==> src/rtl/dmem_wait_ctrl.sv <==
// dmem_wait_ctrl: wait-state controller between a core data port and a single-cycle ssram
// Ports: clk/rst (sync active-high); cpu_* request side (address, read/write enables held until
// cpu_read_rdy/cpu_write_ack, byte lanes, write data, read data); mem_* ssram side (word address,
// strobes, lanes, write data, read data valid the cycle after mem_read_enable); bus_error sticky flag.
module dmem_wait_ctrl #(
   parameter int unsigned WAIT_STATES = 1
) (
   input  logic        clk,
   input  logic        rst,
   input  logic [31:0] cpu_address,
   input  logic        cpu_read_enable,
   input  logic        cpu_write_enable,
   input  logic [3:0]  cpu_byte_enable,
   input  logic [31:0] cpu_write_data,
   output logic [31:0] cpu_read_data,
   output logic        cpu_read_rdy,
   output logic        cpu_write_ack,
   output logic [31:0] mem_address,
   output logic        mem_read_enable,
   output logic        mem_write_enable,
   output logic [3:0]  mem_byte_enable,
   output logic [31:0] mem_write_data,
   input  logic [31:0] mem_read_data,
   output logic        bus_error
);
   typedef enum logic [1:0] {S_IDLE, S_WAIT, S_ACCESS, S_RESP} state_t;
   state_t      state_q, state_d;
   logic [3:0]  cnt_q, cnt_d;
   logic [31:0] addr_q, addr_d;
   logic [3:0]  be_q, be_d;
   logic [31:0] wdata_q, wdata_d;
   logic [31:0] rdata_q, rdata_d;
   logic        wr_q, wr_d;
   logic        bad_q, bad_d;
   logic        err_q, err_d;
   logic        req;
   logic        lanes_ok;
   assign req      = cpu_write_enable | cpu_read_enable;
   assign lanes_ok = cpu_byte_enable inside {4'b0001, 4'b0010, 4'b0100, 4'b1000, 4'b0011, 4'b1100, 4'b1111};
   always_comb begin
      state_d = state_q;
      cnt_d   = cnt_q;
      addr_d  = addr_q;
      be_d    = be_q;
      wdata_d = wdata_q;
      rdata_d = rdata_q;
      wr_d    = wr_q;
      bad_d   = bad_q;
      err_d   = err_q;
      unique case (state_q)
         S_IDLE: if (req) begin
            // a write wins when both enables are high; the collision itself is the error
            addr_d  = {2'b00, cpu_address[31:2]};
            be_d    = cpu_byte_enable;
            wdata_d = cpu_write_data;
            wr_d    = cpu_write_enable;
            bad_d   = cpu_write_enable & ~lanes_ok;
            err_d   = err_q | (cpu_write_enable & (cpu_read_enable | ~lanes_ok));
            cnt_d   = 4'(WAIT_STATES);
            state_d = (WAIT_STATES > 0) ? S_WAIT : S_ACCESS;
         end
         S_WAIT: begin
            cnt_d   = cnt_q - 4'd1;
            state_d = (cnt_q == 4'd1) ? S_ACCESS : S_WAIT;
         end
         S_ACCESS: state_d = wr_q ? S_IDLE : S_RESP;
         S_RESP: begin
            rdata_d = mem_read_data;
            state_d = S_IDLE;
         end
         default: state_d = S_IDLE;
      endcase
   end
   always_ff @(posedge clk) begin
      if (rst) begin
         state_q <= S_IDLE;
         cnt_q   <= '0;
         addr_q  <= '0;
         be_q    <= '0;
         wdata_q <= '0;
         rdata_q <= '0;
         wr_q    <= 1'b0;
         bad_q   <= 1'b0;
         err_q   <= 1'b0;
      end else begin
         state_q <= state_d;
         cnt_q   <= cnt_d;
         addr_q  <= addr_d;
         be_q    <= be_d;
         wdata_q <= wdata_d;
         rdata_q <= rdata_d;
         wr_q    <= wr_d;
         bad_q   <= bad_d;
         err_q   <= err_d;
      end
   end
   assign mem_address      = addr_q;
   assign mem_byte_enable  = be_q;
   assign mem_write_data   = wdata_q;
   assign mem_write_enable = (state_q == S_ACCESS) & wr_q & ~bad_q;
   assign mem_read_enable  = (state_q == S_ACCESS) & ~wr_q;
   assign cpu_write_ack    = (state_q == S_ACCESS) & wr_q;
   assign cpu_read_rdy     = (state_q == S_RESP);
   // read data passes straight through in RESP and is held from the register afterwards
   assign cpu_read_data    = (state_q == S_RESP) ? mem_read_data : rdata_q;
   assign bus_error        = err_q;
endmodule

==> config.mk <==
export PLATFORM = asap7
export DESIGN_NAME = dmem_wait_ctrl
export DESIGN_NICKNAME = d
export VERILOG_FILES = /design/src/rtl/dmem_wait_ctrl.sv
export SDC_FILE = /design/constraint.sdc
export NUM_CORES = 1
export LEC_CHECK = 0
export ABC_AREA = 1
export ABC_CLOCK_PERIOD_IN_PS = 190
export BUFFER_PORTS_ARGS = -buffer_cell BUFx2_ASAP7_75t_R
export CORE_MARGIN = 1
export CORE_UTILIZATION = 50
export CORNER = BC
export DETAILED_ROUTE_END_ITERATION = 10
export GPL_TIMING_DRIVEN = 0
export PLACE_DENSITY = 0.81
export SLEW_MARGIN = 20
export SYNTH_ARGS = -nofsm -noshare
export SYNTH_HDL_FRONTEND = slang
export SYNTH_SLANG_ARGS = --single-unit
==> constraint.sdc <==
# times in ps, capacitances in fF
create_clock -name clk -period 190 [get_ports clk]
set_input_delay 19 -clock clk [delete_from_list [all_inputs] [get_ports clk]]
set_output_delay 19 -clock clk [all_outputs]
set_load 5 [all_outputs]
==> results of run 1 <==
-- power breakdown --
part           total [mW]  internal, mW  switching [mW]
clock network       0.536         0.257           0.280
registers            1.02         0.958          0.0625
logic               0.862         0.413           0.450
-- sequential cells by signal, summed over array words and instances, names as in the netlist --
| name | count |
|---|---|
| rdata_q | 32 |
| bad_q | 1 |
| cnt_q | 4 |
| mem_address | 30 |
| wr_q | 1 |
| mem_byte_enable | 4 |
| bus_error | 1 |
| state_q | 2 |
| mem_write_data | 32 |
-- cells in the final DEF, fill, tap and decap left out, drive strengths merged --
cell and count:
AND2 40, AND3 2, AO21 36, AOI21 70, BUF 448, DFFHQN 107, INV 81, NAND2 13
NAND3 1, NOR2 47, NOR3 1, OA21 3, OAI21 69, OR3 1, OR4 1, TIELO 2
-- per-layer routing --
metal | track usage (%) | routed length (um) | part of all wire [%] | vias to the layer above
M4 | 5.286 | 217 | 12 | 121
M1 | - | - | - | 2411
M5 | 4.997 | 99 | 5.3 | 0
M2 | 22.06 | 620 | 33 | 3120
M7 | 0 | 0 | 0 | -
M3 | 23.26 | 921 | 50 | 436
M6 | 0 | 0 | 0 | 0
-- what timing repair did --
action                     4_1_cts  5_1_grt
setup buffers                    9       14
pin swaps                        3       49
cloned                           1       12
setup endpoints to repair       36      102
hold buffers                   162        0
resized for setup               92       64
hold endpoints to repair       100        0
-- cell type report --
type / instances / area [sq um] / area share [%]
tie cells: 2 / 0.08748 / 0.08079
multi-input cells: 284 / 29.68 / 27.41
well taps: 86 / 2.508 / 2.316
clock inverters: 2 / 0.1458 / 0.1346
clock buffers: 14 / 1.895 / 1.750
plain buffers: 34 / 5.905 / 5.453
flip-flops and latches: 107 / 31.22 / 28.83
repair buffers: 400 / 33.27 / 30.73
inverters: 79 / 3.572 / 3.299
-- worst max-delay path, cell delays in order (launching register included) --
cell and delay [ps]:
DFFHQNx2_ASAP7_75t_R 49, NOR2x2_ASAP7_75t_R 13, BUFx6f_ASAP7_75t_R 19, BUFx6f_ASAP7_75t_R 17, NOR2x1_ASAP7_75t_R 9, AO21x2_ASAP7_75t_R 21
BUFx6f_ASAP7_75t_R 15
-- kinds of logic (layout without fill, tap and decap cells) --
| kind of cell | after synthesis | after routing | synth area share [%] |
|---|---|---|---|
| other | 1 | 2 | 0.06375 |
| buffers and inverters | 114 | 529 | 11.37 |
| AO/OA/AOI/OAI | 178 | 178 | 29.09 |
| flip-flops | 107 | 107 | 45.47 |
| AND/OR/NAND/NOR | 106 | 106 | 14.00 |
-- stage by stage --
| step | setup WS (ps) | cell area (sq um) |
|---|---|---|
| 2_1_floorplan | 24.09 | 68.66 |
| 6_report | -22.97 | 108.3 |
| 3_3_place_gp | 13.30 | 85.96 |
| 3_5_place_dp | 13.12 | 85.96 |
| 4_1_cts | -21.64 | 102.9 |
| 5_1_grt | -29.06 | 108.3 |
-- path summary, 6_finish.rpt --
kind | start | end | slack, ps | depth (start not counted)
worst max-delay path | state_q[1] | cpu_read_data[5] | -23 | 6
worst min-delay path | cpu_write_enable | state_q[0] | 2 | 4
worst max register to register | state_q[1] | mem_address[1] | -10 | 10
worst min register to register | mem_address[25] | mem_address[25] | 36 | 1
==> results.txt, run 1 <==
During placement, the flow inserted port buffers numbering 203. TritonCTS built the clock tree. The synthesized design devotes to its leading area cell type 45.47% of total area.

The cell count after synthesis came out at 506. The worst setup slack after layout was -22.97 ps. The post-detailed-placement half-perimeter wirelength came out at 1153 um. The mean routed wirelength per cell works out to 1.842 um. The number of clock sinks was 107.

The final reports fail on negative setup slack. The total placed cells including tap cells is 796, and the async set-reset flop share out of synthesis is 0%. The flow ran to the end, but the final reports show violations. For this run, the register share of the synthesized area comes to 45.47%.

For this run, the share of the core covered by cells in the final layout is 79.96%. The longest clock path from root to sink contains 2 buffers. Setup repair after global routing could not meet its margin everywhere. Max-capacitance violation count: 0. In this run the number of H-tree levels came out at 3. The largest total area in the synthesized netlist belongs to DFFHQNx1_ASAP7_75t_R.

The final period utilization was 112.1%; the area added between synthesis and finish was 57.82%. 0 antenna diodes ended up in the layout. The logs give 4 for the detailed-router iteration count before antenna repair and 0 for the final hold violation count. The post-route minimum period is 213.0 ps. The prevailing post-synth register cell is DFFHQNx1_ASAP7_75t_R. The final layout contains routed wiring with a total length of 1857 um. The mapped netlist covers 68.61 sq um. The worst setup path is of the reg -> out kind. Summed over all layers, the global routing overflow is 0. Dividing the synthesized area by the synthesized cell count gives 0.1356 sq um.

STA classifies the critical path startpoint as a flip-flop. The via count of the first global-routing pass was 6041; the total core area was 135.4 sq um. On the final layout, the worst hold slack is 2.016 ps. The number of nets still failing antenna checks after routing is 0, and the number of placement rows is 43. The commonest cells after synthesis are DFFHQNx1_ASAP7_75t_R, INVx1_ASAP7_75t_R, AOI21x1_ASAP7_75t_R, OAI21x1_ASAP7_75t_R, NOR2x1_ASAP7_75t_R.

The number of DRC violations after detailed routing came out at 0. The congestion estimate from routability-driven global placement came to 0.5774. Global routing used 11.37% of the available tracks across all layers. The first global-routing pass estimated 2801 um of wire. For this run, the post-layout net count is 1021. The maximum ir drop on the vdd rail came out at 10160 uV. The number of warnings printed during yosys synthesis is 1, and the headroom to the max-slew limit is 83.23%. Data on the critical path arrives at its endpoint at 194 ps. The floorplan step defined a die boundary enclosing 188.1 sq um. In this run, distinct cell masters in the synthesized netlist total 25. Entering global routing, the biggest net connects 17 pins.

The achievable clock frequency came out at 4.695 GHz. The top fanout value on the critical path is 7, and the die outline width is 13.71 um. Cell chosen for the clock root: BUFx4_ASAP7_75t_R. The class of the most critical hold timing path was in -> reg. For the worst endpoint required time, the log shows 171 ps.

The clock arrives with 2.938 ps of skew. The clock input transition at the sequential cells of the worst setup and hold paths came out at 21 ps. The most common cell in the netlist is DFFHQNx1_ASAP7_75t_R. The count of cells in the finished layout, fillers not included, comes to 1008.

At the pin with the least slew margin, the transition time is 53.65 ps. The tools report the via count as 6088. STA classifies the critical path endpoint as a primary output.

The I/O pin count was 209; the number of inserted filler cells in the final layout was 545. For this configuration, the core starts out at a cell density of 50.67%. The y dimension of the die came out at 13.71 um. After synthesis, the cell types taking the most area are DFFHQNx1_ASAP7_75t_R, AOI21x1_ASAP7_75t_R, OAI21x1_ASAP7_75t_R, NOR2x1_ASAP7_75t_R, AND2x2_ASAP7_75t_R. In this run the power density over the cells is 22340 nW/um^2. The number of pins with negative max-slew slack in the final report is 0, and the total power draw is 2.420 mW.

The via-per-instance ratio is 6.040, and the number of CTS-inserted buffers is 9. In the final layout, the share of cells above drive strength 1 is 56.62%. The number of DRC markers after the initial detailed-route iteration is 67.

Counting flops and latches in the post-synthesis netlist gives 107. Setup violations remaining at the end of the flow were counted as 101. For the latest clock arrival within the worst-skew pair, the log shows 48 ps. After routing, the total negative slack on setup checks comes to -1165 ps. The tools report the leakage component of the power as 68.72 nW.
(Power assumes the default switching activity.)
==> inputs of run 2 (changes only) <==
--- a/config.mk
+++ b/config.mk
@@ -12,7 +12,6 @@
 export CORE_UTILIZATION = 50
 export CORNER = BC
 export DETAILED_ROUTE_END_ITERATION = 10
-export GPL_TIMING_DRIVEN = 0
 export PLACE_DENSITY = 0.81
 export SLEW_MARGIN = 20
 export SYNTH_ARGS = -nofsm -noshare
==> constraint.sdc (replaced) <==
# times in ps, capacitances in fF
create_clock -name clk -period 190 [get_ports clk]
set_input_delay 19 -clock clk [delete_from_list [all_inputs] [get_ports clk]]
set_output_delay 19 -clock clk [all_outputs]
set_load 1 [all_outputs]
==> results.txt, run 2 (same netlist as run 1, synthesis figures left out) <==
The number of stages on the worst setup path is 5 (-1). The logic depth of the worst register-to-register path was 10 (unchanged). The run gives -19.80 ps (+3.177 ps) as the worst setup slack after layout.

The tools report the net count of the finished layout as 1026 (+0.49%). The number of pins with negative max-slew slack in the final report is 0 (unchanged), and the delay contributed by the slowest stage of the critical path is 49 ps (about the same). The number of CTS-inserted buffers was 9 (unchanged). TritonCTS built the clock tree.

The tools report the clock group share of total power as 21.2% (-1.0 points). The final clock skew was 3.317 ps (+0.3791 ps). The highest-delay cell along the critical path was DFFHQNx2_ASAP7_75t_R.

The run gives 191 ps (-3 ps) as the arrival time at the worst endpoint. The achievable clock frequency is 4.767 GHz (+1.5%), and the number of buffers and inverters on the critical path is 2 (-1). The run gives 171 ps (about the same) as the worst endpoint required time. Walking the worst path, the cells encountered are NOR2x2 > BUFx12f > NOR2x1 > AO21x2 > BUFx2.

The power density over the cells is 21080 nW/um^2 (-5.7%), and the mean routed wirelength per cell is 1.839 um (-0.17%). Commonest non-fill, non-tap cell in the layout: BUFx2_ASAP7_75t_R. The cell chosen for the clock root is BUFx4_ASAP7_75t_R. The final hold violation count came out at 0 (unchanged). Leaving out fill and tap cells, the most frequent cells in the layout are BUFx2_ASAP7_75t_R, DFFHQNx1_ASAP7_75t_R, INVx1_ASAP7_75t_R.

The instance area at placement is 83.97 sq um (-2.3%), and the final setup violation count is 45 (-55%). The overall overflow remaining after global route is 0 (unchanged), and the post-route minimum period is 209.8 ps (-3.177 ps). Area of the die: 188.1 sq um (unchanged). The category of the critical setup timing path is reg -> out. The combinational fraction of design power was 32.5% (-3.1 points); the die outline width was 13.71 um (unchanged). For the placer's final routability congestion estimate, the log shows 0.5793 (+0.33%). The y dimension of the die was 13.71 um (unchanged); the pin count of the biggest net entering global routing was 27 (+10).

Via count of the first global-routing pass: 5828 (-3.5%). The I/O pin count was 209 (unchanged). The worst register-to-register path begins at state_q[0]. The via-per-instance ratio came out at 6.106 (+1.1%). The final reports fail on negative setup slack. The tools report the sum of routed wire length over all layers as 1863 um (+0.32%). The initial core utilization was 50.67% (unchanged); the post-detailed-placement half-perimeter wirelength was 1105 um (-4.2%). The max-capacitance violation count came out at 0 (unchanged). The logs give 11.14% (-0.22 points) for the global router's overall resource usage and 49 ps (about the same) for the latest clock arrival within the worst-skew pair. The maximum ir drop on the vdd rail was 10060 uV (-0.92%).

The worst hold path begins at cpu_write_data[0]. The final period utilization works out to 110.4% (-1.7 points). The sequential share of power is 46.3% (+4.1 points), and the internal power is 1.528 mW (-6.1%).

STA classifies the critical path startpoint as a flip-flop. The total of buffers placed on input and output ports was 204 (+0.49%); the number of DRC violations after detailed routing was 0 (unchanged). The logs give 2714 um (-3.1%) for the wire length of the first global-routing pass and 0 (unchanged) for the number of nets still failing antenna checks after routing. The top fanout value on the critical path is 16 (+9), and the clock input transition at the sequential cells of the worst setup and hold paths is 24 ps (+2 ps).

The number of clock sinks came out at 107 (unchanged). For the net switching power of the design, the log shows 0.6819 mW (-14%). The worst setup path is captured at a primary output. Worst-case clock buffer depth: 2 (unchanged). The min-delay analysis places its worst path in the category in -> reg. The via count was 6185 (+1.6%). The tools report the count of H-tree levels built during CTS as 3 (unchanged).

The kind of cell with the highest combined delay on the critical path was flip-flops. The cell count of the worst hold path came out at 5 (+1). The leakage component of the power is 62.99 nW (-8.3%), and the area added between synthesis and finish is 52.81%. The switching fraction of total power works out to 30.86% (-1.9 points). The number of placement rows is 43 (unchanged).

The run gives 117 (+75%) as the number of DRC markers after the initial detailed-route iteration. For the total core area, the log shows 135.4 sq um (unchanged). Setup repair after global routing could not meet its margin everywhere.

The critical path starts at state_q[0]. The run gives 2.210 mW (-8.7%) as the total power draw. The transition time at the pin with the least slew margin was 53.61 ps (-0.04599 ps); the headroom to the max-slew limit was 83.25% (about the same).

The number of diodes is 0 (unchanged), and the detailed-router iteration count before antenna repair is 4 (unchanged). The flow ran to the end, but the final reports show violations. The tools report the cell area after layout as 104.8 sq um (-3.2%). The fraction of layout instances using a drive strength above 1 is 57.17% (+0.56 points).
[run 2: changes by cell type in the layout (fill, tap and decap cells not counted), sizes merged]
cell	before	now
BUF	448	451
INV	81	83
[run 2: routing by layer]
metal	routed length [um]	track usage [%]
M7	0	0
M6	0	0
M5	112	5.518
M4	207	5.057
M3	940	23.42
M2	603	20.47
[run 2: tightest hold or removal path, stage by stage]
cell	delay, ps
BUFx2_ASAP7_75t_R	10
BUFx2_ASAP7_75t_R	12
BUFx2_ASAP7_75t_R	13
OAI21x1_ASAP7_75t_R	8
AOI21x1_ASAP7_75t_R	6
[run 2: through the flow]
stage          std cells  TNS, ps  hold slack, ps  setup slack (ps)  util, %
6_report            1013   -488.0           3.814            -19.80    77.42
5_1_grt             1013   -840.6           1.425            -22.39    77.42
4_1_cts              968   -461.0          -2.017            -15.33    73.00
3_5_place_dp         782        0           34.98             6.029    62.00
3_3_place_gp         782        0           34.60             10.01    62.00
2_1_floorplan        507        0           21.43             24.09        -
[run 2: final cells by class]
class / instances / area [sq um]
Clock inverter: 3 / 0.2479
Sequential cell: 107 / 31.23
Tie cell: 2 / 0.08748
Timing Repair Buffer: 438 / 35.93
Timing Repair inverter: 1 / 0.1021
Fill cell: 510 / 30.57
Multi-Input combinational cell: 284 / 29.70
Inverter: 79 / 3.630
Clock buffer: 13 / 1.414
Tap cell: 86 / 2.508
[run 2: timing repair]
item	4_1_cts	5_1_grt
resized for setup	31	57
hold buffers	162	3
pin swaps	1	28
setup buffers	6	33
gates cloned	2	9
endpoints found under the setup margin	35	92
endpoints found under the hold margin	103	3
[run 2: power groups by stage]
stage / combinational [mW] / clock (mW) / sequential (mW)
6_report: 0.718 / 0.469 / 1.02
5_1_grt: 0.745 / 0.492 / 1.03
4_1_cts: 0.576 / 0.469 / 1.02
3_5_place_dp: 0.484 / 0 / 1.05
3_3_place_gp: 0.477 / 0 / 1.05
2_1_floorplan: 0.353 / 0 / 1.05
[run 2: worst paths after layout]
| check | end | slack (ps) |
|---|---|---|
| worst max-delay path | cpu_read_data[20] | -20 |
| worst min-delay path | mem_write_data[0] | 4 |
| worst max register to register | mem_write_data[8] | -2 |
| worst min register to register | mem_address[24] | 36 |
